--- src/rtl/imem_loader.sv ---
// Instruction-memory loader: packs a byte stream into 32-bit words and writes them
// to imem, holding the processor in reset until the whole program is present.
//
// state   | meaning
// IDLE    | no program loaded yet, waiting for start
// COLLECT | assembling the current word from incoming bytes
// WRITE   | one-cycle imem write of the assembled word
// DONE    | program loaded, processor released
module imem_loader #(
  parameter bit BIG_ENDIAN = 1'b1,
  parameter int ADDR_WIDTH = 12
) (
  input  logic                  clock,
  input  logic                  reset,
  input  logic                  start,
  input  logic [ADDR_WIDTH-1:0] word_count,
  input  logic                  byte_valid,
  input  logic [7:0]            byte_data,
  output logic                  byte_ready,
  output logic [ADDR_WIDTH-1:0] imem_address,
  output logic [31:0]           imem_data,
  output logic                  imem_wren,
  output logic                  processor_reset,
  output logic                  busy,
  output logic                  done
);

  typedef enum logic [1:0] {IDLE, COLLECT, WRITE, DONE} state_t;

  localparam logic [ADDR_WIDTH-1:0] ONE = ADDR_WIDTH'(1);

  state_t                state, state_next;
  logic [ADDR_WIDTH-1:0] count_q;
  logic [ADDR_WIDTH-1:0] word_addr;
  logic [1:0]            byte_idx;
  logic [1:0]            lane;
  logic [31:0]           asm_word;
  logic [31:0]           asm_next;
  logic                  accept;
  logic                  start_ok;
  logic                  last_word;

  assign accept    = byte_valid && (state == COLLECT);
  assign start_ok  = start && ((state == IDLE) || (state == DONE));
  // count_q is never zero while a word is being written, so this cannot underflow
  assign last_word = (word_addr == (count_q - ONE));
  assign lane      = BIG_ENDIAN ? (2'd3 - byte_idx) : byte_idx;

  always_comb begin
    asm_next = asm_word;
    asm_next[{lane, 3'b000} +: 8] = byte_data;
  end

  always_ff @(posedge clock) begin
    if (reset) state <= IDLE;
    else       state <= state_next;
  end

  always_comb begin
    state_next = state;
    case (state)
      IDLE, DONE: if (start) state_next = (word_count != '0) ? COLLECT : DONE;
      COLLECT:    if (byte_valid && (byte_idx == 2'd3)) state_next = WRITE;
      WRITE:      state_next = last_word ? DONE : COLLECT;
      default:    state_next = IDLE;
    endcase
  end

  always_ff @(posedge clock) begin
    if (reset) begin
      count_q      <= '0;
      word_addr    <= '0;
      byte_idx     <= '0;
      asm_word     <= '0;
      imem_address <= '0;
      imem_data    <= '0;
    end else begin
      if (start_ok) begin
        count_q   <= word_count;
        word_addr <= '0;
        byte_idx  <= '0;
      end
      if (accept) begin
        asm_word <= asm_next;
        byte_idx <= byte_idx + 2'd1;
        // Output registers only move on a completed word so they hold between writes
        if (byte_idx == 2'd3) begin
          imem_address <= word_addr;
          imem_data    <= asm_next;
        end
      end
      if ((state == WRITE) && !last_word) word_addr <= word_addr + ONE;
    end
  end

  assign byte_ready      = (state == COLLECT);
  assign imem_wren       = (state == WRITE);
  assign busy            = (state == COLLECT) || (state == WRITE);
  assign done            = (state == DONE);
  assign processor_reset = (state != DONE);

endmodule

--- config.mk ---
export PLATFORM = ihp-sg13g2
export DESIGN_NAME = imem_loader
export DESIGN_NICKNAME = d
export VERILOG_FILES = /design/src/rtl/imem_loader.sv
export SDC_FILE = /design/constraint.sdc
export NUM_CORES = 1
export LEC_CHECK = 0
export BUFFER_PORTS_ARGS = -buffer_cell sg13g2_buf_4
export CAP_MARGIN = 10
export CORE_MARGIN = 20
export CORE_UTILIZATION = 30
export DETAILED_ROUTE_END_ITERATION = 12
export HOLD_SLACK_MARGIN = 0.08
export SLEW_MARGIN = 20
export SYNTH_ARGS = -nofsm -noshare
export SYNTH_HDL_FRONTEND = slang
export SYNTH_SLANG_ARGS = --single-unit
export TNS_END_PERCENT = 20
--- constraint.sdc ---
create_clock -name clock -period 1.55 [get_ports clock]
set_input_delay 0.0775 -clock clock [delete_from_list [all_inputs] [get_ports clock]]
set_output_delay 0.0775 -clock clock [all_outputs]
set_load 0.01 [all_outputs]
### Word-level counts from Yosys, hierarchy flattened

Index checks and enable logic that the tools add are counted.

* eq/ne operators: 8
* reductions and logical operators: 14
* multiplexer cells: 10
* add/sub/neg operators: 5
* shift-type cells: 2

Operators with widths (number)
* bitwise mux 32 bit: 1
* variable shift 8 x 7 -> 32 bit, first input constant: 1
* variable part select 8 x 7 -> 32 bit: 1
* two-way mux 12 bit: 2
* adder 12 x 1 -> 12 bit, second input constant: 1
* equality test 12 bit: 1
* two-way mux 2 bit: 6
* nonzero test 12 bit: 1
* subtractor 12 x 1 -> 12 bit, second input constant: 1
* negator 5 -> 7 bit: 1
* equality test 2 bit, second input constant: 3
* one-hot mux 2 bit (3 select lines): 1
* logical AND 1 bit: 4
* != test 2 bit, second input constant: 2
* AND reduction 2 bit: 2
* nonzero test 2 bit: 2
* adder 2 x 1 -> 2 bit, second input constant: 1
* equality test 2 x 1 -> 1 bit, second input constant: 1
* zero test 2 bit: 1
* logical OR 1 bit: 2
* != test 2 x 1 -> 1 bit, second input constant: 1
* OR reduction 2 bit: 1
* subtractor 2 bit, first input constant: 1
* zero test 1 bit: 1

* register bits after elaboration: 104
* output and inout bits: 49
* word-level logic and storage cells: 46
* input port bits: 24

### Depth between registers and ports, before layout

Gate-level depths: netlist (run 1).

* depth after elaboration: 5
* depth in mapped cells: 10
* gate-level depth less buffers: 8

### Worst setup path before layout (run 1)

No wires, ideal clock.

* kind: register -> register
* start: register count_q[0]
* end: register word_addr[10]
* arrival time: 1.305 ns
* path buffers: 1
* stages on the path, launching flop included: 9
* setup time: 0.127 ns
* slack: 0.118 ns
* data required time: 1.423 ns
* clock period less this slack: 1.432 ns
* cells stage by stage: dfrbpq_1 nor4_2 and3_1 mux2_2 a22oi_1 and3_2 o21ai_1 buf_4 o21ai_1

* cells in the longest elaborated chain, start to end: 5
* elaborated cells between the ends (all ways): 6
* classes of those cells: 1 x add/sub; 1 x eq/ne; 1 x mux; 3 x reduce/logical

Ends and longest elaborated chain
* start: declaration: line 33 `logic [ADDR_WIDTH-1:0] count_q;`
* start signal: assignment: line 79 `count_q <= word_count;`
* subtractor 12 x 1 -> 12 bit (*): line 46 `assign last_word = (word_addr == (count_q - ONE));`
* equality test 12 bit (*): line 46
* zero test 1 bit (*): line 92 `if ((state == WRITE) && !last_word) word_addr <= word_addr + ONE;`
* logical AND 1 bit (*): line 92
* two-way mux 12 bit or nonzero test 2 bit (tied branches)
* end signal: assignment: line 92
* end: declaration: line 34 `logic [ADDR_WIDTH-1:0] word_addr;`

Mark *: on every way between the ends. The rest lies on a longest branch, timed or not.
A chain may end at the register's enable or synchronous reset.

### Final worst setup path (run 1)

* start: register count_q[0]
* end: register word_addr[11]

Same word-level chain as after synthesis.

==> impl_results.md, run 1 <==
- Largest net degree at the start of global routing: 17
- CTS buffer count: 17
- DRC Markers: 0
- Die area: 44100 um^2
- Share of layout cells above drive strength 1: 0.1436
- Most used cells in the layout excluding fill and tap cells: 161 x nand2_1, 96 x dfrbpq_1, 96 x tiehi, 84 x a21oi_1, 75 x buf_4
- Vias per inst: 5.215
- Wl on Metal2: 8.982 mm
- Port Buffers: 72
- # Taps: 0
- R2r startpoint: count_q[0]
- Power Internal: 5.080 mW
- Sw Share: 0.1486
- Initial core utilization: 0.3076
- ANT nets after route: 0
- Worst hold path type: flop to flop
- Via count: 4068
- Mux cell area share after synthesis: 0.01926
- Hold Fails Final Rpt: 0
- Ranking of synthesized cells by area: dfrbpq_1 54%, nand2_1 13%, a21oi_1 8.8%
- Worst-Margin Slew: 0.2247 ns
- Reg power frac: 0.571
- Synth area leader: dfrbpq_1
- Slew Limit Fails: 0
- Global-route wire length before repair: 26.53 mm
- Max-Cap Viols: 0
- Max-fanout violation count: 1
- Post-Syn Instances: 543
- DR WL/cell: 21.83 um
- Post-synthesis sequential area ratio: 0.5425
- Max H-tree Level: 4
- Compound-cell area share of the yosys netlist: 0.1195
- Synth Warn #: 1
- Vias in the first global route: 4212
- # fillers: 1747
- Worst hold margin: 0.2921 ns
- #FFs+latches synth: 96
- Worst-path clk slew: 0.03 ns
- R2R Setup Slk: 0.04 ns
- Final period util: 0.9759
- Xor/xnor cell area share of the yosys netlist: 0.01674
- Ports: 73
- Metal4 WL: 187 um
- Die height: 210.0 um
- Leakage: 1096 nW
- Commonest register cell after synthesis: dfrbpq_1
- CTS Buffer Depth: 2
- Routed WL: 17.03 mm
- Net Sw Power: 886.7 uW
- Clk Latency, worst-skew pair: 0.30 ns
- Launch point of the worst path: count_q[0]
- Largest driver fanout on the critical path: 3
- Root Buffer: buf_8
- Kind of critical path: flop to flop
- Area share of the leading cell type in the synthesized netlist: 0.5425
- Status: finished with violations
- Simple-gate share of the synthesized area: 0.2403
- Setup TNS: 0 ns
- Worst setup SP type: flop
- Final HPWL DP: 13.35 mm
- Max Fclk: 661.1 MHz
- Largest family of logic cells by synthesized area: simple AND/OR/NAND/NOR gates
- ANT cells: 0
- Worst vdd ir: 7.650 mV
- Reg-to-Reg End: word_addr[11]
- Part of the power in combinational logic: 0.050
- Clock power frac: 0.379
- GRT Total Usage: 0.05230
- Clock period minus final worst setup slack: 1.513 ns
- PD cells: 509.7 nW/um^2
- Worst setup path end: word_addr[11]
- Mapped Avg Cell Area: 15.97 um^2
- Most common cell after layout, fill and taps aside: nand2_1
- Chip width: 210.0 um
- Clk_skew: 0.01569 ns
- Layout net count: 806
- Congestion Overflow GR: 0
- Final setup viols: 0
- Max transition margin: 0.9104
- Drt first pass iters: 4
- Unrepaired setup endpoints after global routing: yes
- CORE AREA: 28180 um^2
- Std-Cell Rows: 44
- DR iter-0 viols: 178
- Req. time, crit path: 1.73 ns
- Failing checks: fanout limit
- CP Capture Type: flop
- CTS tree: done
- Final weighted congestion in routability-driven placement: 0.5182
- Metal3 WL: 7.858 mm
- Area Growth Syn to Fin: 35.06%
- Count of cell types in the netlist: 33
- Reg2reg path depth: 10
- Crit path DAT: 1.69 ns
- Initial antenna violation count: 0
- Synth Cell Area: 8669 um^2
- CTS Sinks: 96
[sequential cells by signal (all words and copies together), names as in the netlist]
register and flops:
state 2, word_addr 12, imem_address 12, imem_data 32
byte_idx 2, asm_word 24, count_q 12
[metal layers]
layer,part of all wire,vias up,track usage
Metal3,0.46,50,0.08717
Metal2,0.53,1755,0.1260
Metal5,0.000059,-,0
Metal4,0.011,2,0
Metal1,-,2261,-
[worst min path at each step]
stage	depth (start not counted)	start	slack [ns]	end
2_1_floorplan	2	byte_data[2]	0.18	asm_word[10]
3_3_place_gp	3	word_count[9]	0.25	count_q[9]
3_5_place_dp	3	word_count[7]	0.26	count_q[7]
4_1_cts	2	asm_word[13]	0.29	imem_data[13]
5_1_grt	2	asm_word[16]	0.31	imem_data[16]
6_report	2	asm_word[13]	0.29	imem_data[13]
[Yosys cell counts, types with 4 or more instances]
library cell and n:
nand2b_1 12, nor2_1 15, and2_1 10, inv_1 17, nor3_1 12, dfrbpq_1 96
nor2b_1 4, nand3b_1 5, nor4_1 16, o21ai_1 23, nand2_1 161, nand3_1 10
buf_8 5, buf_2 7, xor2_1 5, mux2_1 7, xnor2_1 5, a21oi_1 84
buf_4 4, buf_1 25
[metrics by stage]
step	setup slack (ns)	instances	power, mW	util	cell area (um^2)
6_report	0.03740	780	5.968	0.4155	11710
5_1_grt	-0.03387	780	6.137	0.4155	11710
4_1_cts	0.02160	775	6.011	0.4133	11650
3_5_place_dp	0.02859	733	3.687	0.3722	10490
3_3_place_gp	0.07053	733	3.685	0.3722	10490
2_1_floorplan	0.1182	638	3.596	-	9359
[power groups by stage]
| stage | clock network (mW) | registers [mW] | logic (mW) |
|---|---|---|---|
| floorplan | 0 | 3.43 | 0.162 |
| global placement | 0 | 3.44 | 0.249 |
| detailed placement | 0 | 3.44 | 0.250 |
| CTS | 2.31 | 3.41 | 0.292 |
| global route | 2.40 | 3.41 | 0.331 |
| finish | 2.26 | 3.41 | 0.298 |
[final cells by class]
class / count / area (um^2) / area share
inverters: 19 / 107.1 / 0.009143
tie cells: 96 / 696.7 / 0.05951
repair buffers: 166 / 2009 / 0.1715
multi-input cells: 386 / 3444 / 0.2941
clock buffers: 17 / 749.3 / 0.06400
flip-flops and latches: 96 / 4703 / 0.4017
[worst max-delay path: stages (launching register included)]
cell and delay, ns:
dfrbpq_1 0.18, nor4_2 0.15, buf_2 0.12, buf_1 0.08, a21oi_1 0.07, mux2_1 0.12
mux2_2 0.14, and3_2 0.09, buf_1 0.09, nor4_1 0.17, mux2_1 0.19
[what timing repair did]
action	CTS	global route
setup buffers	0	5
hold buffers	25	0
endpoints found under the hold margin	46	0
endpoints found under the setup margin	0	42
gates resized for setup	0	4
[cells by family (layout without fill, tap and decap cells)]
group	after synthesis	after routing
mux	9	9
simple gates	255	255
buf+inv	60	202
other cells	1	96
flops	96	96
xor+xnor	10	10
compound gates	112	112
(Power assumes the default switching activity.)
==> run 2, diff against run 1 <==
- CORE_UTILIZATION: 30 -> 57
- PLACE_DENSITY: default -> 0.82
- SLEW_MARGIN: 20 -> 0
==> impl_results.md, run 2 (synthesis results as in run 1) <==
- Max H-tree Level: 4
- Area Growth Syn to Fin: 30.41%
- ANT nets after route: 0
- Area after DPL: 10430 um^2
- Max-Cap Viols: 0
- Most flops, register: imem_data
- Worst-Margin Slew: 0.3072 ns
- Slowest stage cell, crit path: dfrbpq_1
- CTS buffer count: 17
- Wl on Metal2: 9.095 mm
- DR WL/cell: 22.28 um
- ANT cells: 0
- Chip width: 163.3 um
- Share of layout cells above drive strength 1: 0.1445
- Vias per inst: 5.543
- # Taps: 0
- Setup ws final: 0.02839 ns
- Post-layout instance area: 11310 um^2
- Worst Hold Launch: asm_word[12]
- Initial core utilization: 0.6021
- Crit path DAT: 1.72 ns
- Most common cell after layout, fill and taps aside: nand2_1
- Via count: 4296
- Root Buffer: buf_4
- Buf+Inv Stages, Crit Path: 2
- Tot Pwr: 5.081 mW
- Std-Cell Rows: 31
- Routed WL: 17.27 mm
- DR iter-0 viols: 198
- WHS Path Cells: 2
- Kind of critical path: flop to flop
- Largest driver fanout on the critical path: 8
- Die height: 163.3 um
- Leakage: 268.1 nW
- DRC Markers: 0
- Hold Fails Final Rpt: 0
- Status: finished with violations
- Ports: 73
- Layout net count: 801
- Worst slack, placed: 0.02621 ns
- Max-fanout violation count: 1
- Top Registers: imem_data x32, asm_word x24
- Congestion Overflow GR: 0
- Most Frequent Cell on Critical Path: o21ai_1
- Clk_skew: 0.004103 ns
- Final HPWL DP: 13.31 mm
- Most used cells in the layout excluding fill and tap cells: 160 x nand2_1, 96 x dfrbpq_1, 96 x tiehi, 84 x a21oi_1, 74 x buf_4
- Max transition margin: 0.8775
- Global-route wire length before repair: 27.45 mm
- Largest net degree at the start of global routing: 17
- Final weighted congestion in routability-driven placement: 0.5231
- Worst hold path type: flop to flop
- Die area: 26680 um^2
- Setup TNS: 0 ns
- R2r startpoint: count_q[1]
- Vias in the first global route: 4363
- Max reg flops: 32
- Clock period minus final worst setup slack: 1.522 ns
- CP Capture Type: flop
- Slew Limit Fails: 0
- Req. time, crit path: 1.75 ns
- Crit path cell chain: nor4_2, buf_2, and3_1, mux2_2, a22oi_1, and3_2, o21ai_1, buf_4, o21ai_1
- Reg2reg path depth: 9
- Final period util: 0.9817
- CTS Buffer Depth: 2
- Initial antenna violation count: 0
- Metal3 WL: 7.425 mm
- Crit path max-delay family: simple AND/OR/NAND/NOR gates
- Worst vdd ir: 8.635 mV
- R2R Setup Slk: 0.03 ns
- Slowest cell delay on critical path: 0.19 ns
- Worst-path clk slew: 0.03 ns
- Metal4 WL: 746 um
- CTS tree: done
- CORE AREA: 14400 um^2
- PD cells: 449.4 nW/um^2
- GRT Total Usage: 0.09007
- Port Buffers: 72
- WHS Endpoint: imem_data[12]
- Reg-to-Reg End: word_addr[6]
- Max Used Layer: Metal4
- CTS Sinks: 96
- Clk Latency, worst-skew pair: 0.34 ns
- Drt first pass iters: 4
- Failing checks: fanout limit
- Final setup viols: 0
- Max Fclk: 657.2 MHz
- Worst setup SP type: flop
## run 2: cell type report
cell class / instances / area [um^2]
multi-input cells: 386 / 3444
flip-flops and latches: 96 / 4703
fillers: 589 / 3094
clock buffers: 17 / 391.9
tie cells: 96 / 696.7
inverters: 19 / 107.1
repair buffers: 161 / 1963
## run 2: metal layers
| metal | GRT usage | vias to the layer above |
|---|---|---|
| Metal1 | - | 2255 |
| Metal2 | 0.2324 | 1918 |
| Metal3 | 0.1375 | 123 |
| Metal4 | 0.001545 | 0 |
| Metal5 | 0 | - |
## run 2: power breakdown
group          switching [mW]  internal [mW]
Combinational           0.159          0.147
Sequential             0.0157           3.39
Clock                   0.595          0.779
Total                   0.769           4.31
## run 2: what timing repair did
item	4_1_cts	5_1_grt
setup buffers	0	3
setup endpoints to repair	0	49
resized for setup	0	7
hold buffers	27	0
hold endpoints to repair	49	0
## run 2: how the worst max path moves through the flow
stage                           from            end  slack [ns]  depth (start not counted)
after floorplan           count_q[0]  word_addr[10]        0.12                          8
after global placement    count_q[0]       state[1]        0.09                          7
after detailed placement  count_q[0]       state[1]        0.03                          7
after CTS                 count_q[0]       state[1]        0.02                          7
after global routing      count_q[2]   word_addr[9]       -0.01                          9
final                     count_q[1]   word_addr[6]        0.03                          9
## run 2: tightest hold or removal path, cell delays in order, from the launching register on
cell and delay (ns):
dfrbpq_1 0.18, nand2_1 0.03, a21oi_1 0.05
## run 2: through the flow
| step | hold WS [ns] | instances | util |
|---|---|---|---|
| 2_1_floorplan | 0.1804 | 638 | - |
| 3_3_place_gp | 0.2553 | 728 | 0.7243 |
| 3_5_place_dp | 0.2567 | 728 | 0.7243 |
| 4_1_cts | 0.2818 | 772 | 0.7821 |
| 5_1_grt | 0.2789 | 775 | 0.7852 |
| 6_report | 0.2949 | 775 | 0.7852 |
==> run 3, diff against run 2 <==
- PLACE_DENSITY: 0.82 -> 0.89
==> impl_results.md, run 3 (synthesis results as in run 1) <==
- Status: finished with violations
- Worst Hold Launch: reset
- Req. time, crit path: 1.77 ns
- Worst setup SP type: flop
- Top Registers: imem_data x32, asm_word x24
- Most common cell after layout, fill and taps aside: nand2_1
- Vias in the first global route: 4236
- Max H-tree Level: 4
- Tot Pwr: 5.065 mW
- GRT Total Usage: 0.09056
- Initial antenna violation count: 0
- Hold Fails Final Rpt: 0
- Reg-to-Reg End: word_addr[11]
- Drt first pass iters: 5
- Max-Cap Viols: 0
- Largest driver fanout on the critical path: 5
- Area Growth Syn to Fin: 29.11%
- Die area: 26680 um^2
- Kind of critical path: flop to flop
- Worst-Margin Slew: 0.3548 ns
- Max-fanout violation count: 1
- Layout net count: 789
- Most flops, register: imem_data
- Std-Cell Rows: 31
- Via count: 4339
- ANT nets after route: 0
- # Taps: 0
- Routed WL: 17.41 mm
- Worst-path clk slew: 0.04 ns
- Slew Limit Fails: 0
- Metal4 WL: 975 um
- Vias per inst: 5.687
- Final period util: 1.007
- Max Fclk: 640.4 MHz
- WHS Endpoint: state[1]
- Initial core utilization: 0.6021
- Worst hold path type: input pin to flop
- Final weighted congestion in routability-driven placement: 0.5133
- CTS Sinks: 96
- Final setup viols: 1
- PD cells: 452.5 nW/um^2
- Congestion Overflow GR: 0
- Worst hold margin: 0.2845 ns
- WHS Path Cells: 3
- DR WL/cell: 22.82 um
- CTS buffer count: 17
- Global-route wire length before repair: 27.54 mm
- Root Buffer: buf_4
- DRC Markers: 0
- Clk_skew: 0.01237 ns
- R2R Setup Slk: -0.01 ns
- Worst vdd ir: 7.497 mV
- Chip width: 163.3 um
- Port Buffers: 72
- DR iter-0 viols: 246
- Largest net degree at the start of global routing: 17
- Die height: 163.3 um
- Crit path DAT: 1.78 ns
- Reg2reg path depth: 8
- Final HPWL DP: 12.78 mm
- Setup ws final: -0.01160 ns
- Max transition margin: 0.8585
- Metal3 WL: 6.977 mm
- # fillers: 580
- Launch point of the worst path: count_q[2]
- Failing checks: fanout limit, setup timing
- Ports: 73
- R2r startpoint: count_q[2]
- CTS Buffer Depth: 2
- CTS tree: done
- CORE AREA: 14400 um^2
- CP Capture Type: flop
- Share of layout cells above drive strength 1: 0.1429
- Leakage: 276.4 nW
- Most used cells in the layout excluding fill and tap cells: 160 x nand2_1, 96 x tiehi, 95 x dfrbpq_1, 84 x a21oi_1, 76 x buf_4
- Clk Latency, worst-skew pair: 0.34 ns
- ANT cells: 0
- Clock period minus final worst setup slack: 1.562 ns
- Post-layout util: 0.7773
- Wl on Metal2: 9.437 mm
- Max reg flops: 32
- Unrepaired setup endpoints after global routing: yes
run 3: worst max-delay path by stage:
stage	endpoint	slack, ns	cells after the start
global placement	word_addr[3]	0.07	7
floorplan	word_addr[10]	0.12	8
global route	word_addr[1]	-0.07	8
CTS	word_addr[3]	0.02	7
detailed placement	word_addr[11]	0.03	7
finish	word_addr[11]	-0.01	8
run 3: area by class of cell:
type	count	area, um^2	area share
repair buffers	149	1842	0.1645
tie cells	96	696.7	0.06225
flip-flops and latches	96	4705	0.4203
inverters	19	107.1	0.009564
multi-input cells	386	3451	0.3083
clock buffers	17	391.9	0.03501
run 3: what timing repair did:
action | CTS | global route
endpoints found under the hold margin | 48 | 0
endpoints found under the setup margin | 0 | 42
setup buffers | 0 | 1
hold buffers | 23 | 0
resized for setup | 0 | 6
run 3: where the power goes:
| group | switching, mW | total (mW) | internal (mW) |
|---|---|---|---|
| sequential | 0.0163 | 3.40 | 3.39 |
| clock | 0.591 | 1.37 | 0.778 |
| combinational | 0.156 | 0.292 | 0.136 |
| total | 0.764 | 5.06 | 4.30 |
run 3: layer usage:
layer,track usage,share of wire
Metal4,0.003090,0.056
Metal2,0.2448,0.54
Metal5,0,0.0011
Metal3,0.1286,0.40
run 3: stage by stage:
stage	cell area, um^2	setup TNS, ns	setup slack (ns)	cells
2_1_floorplan	9359	0	0.1182	638
3_3_place_gp	10390	0	0.07358	722
3_5_place_dp	10390	0	0.02651	722
4_1_cts	11150	0	0.01889	762
5_1_grt	11190	-0.3692	-0.07046	763
6_report	11190	-0.01160	-0.01160	763
run 3: worst max-delay path, cell delays in order (launching register included):
cell	delay, ns
dfrbpq_2	0.19
nor4_2	0.25
buf_1	0.14
a21oi_1	0.09
mux2_1	0.13
mux2_2	0.14
and3_2	0.12
nor4_1	0.19
mux2_1	0.21
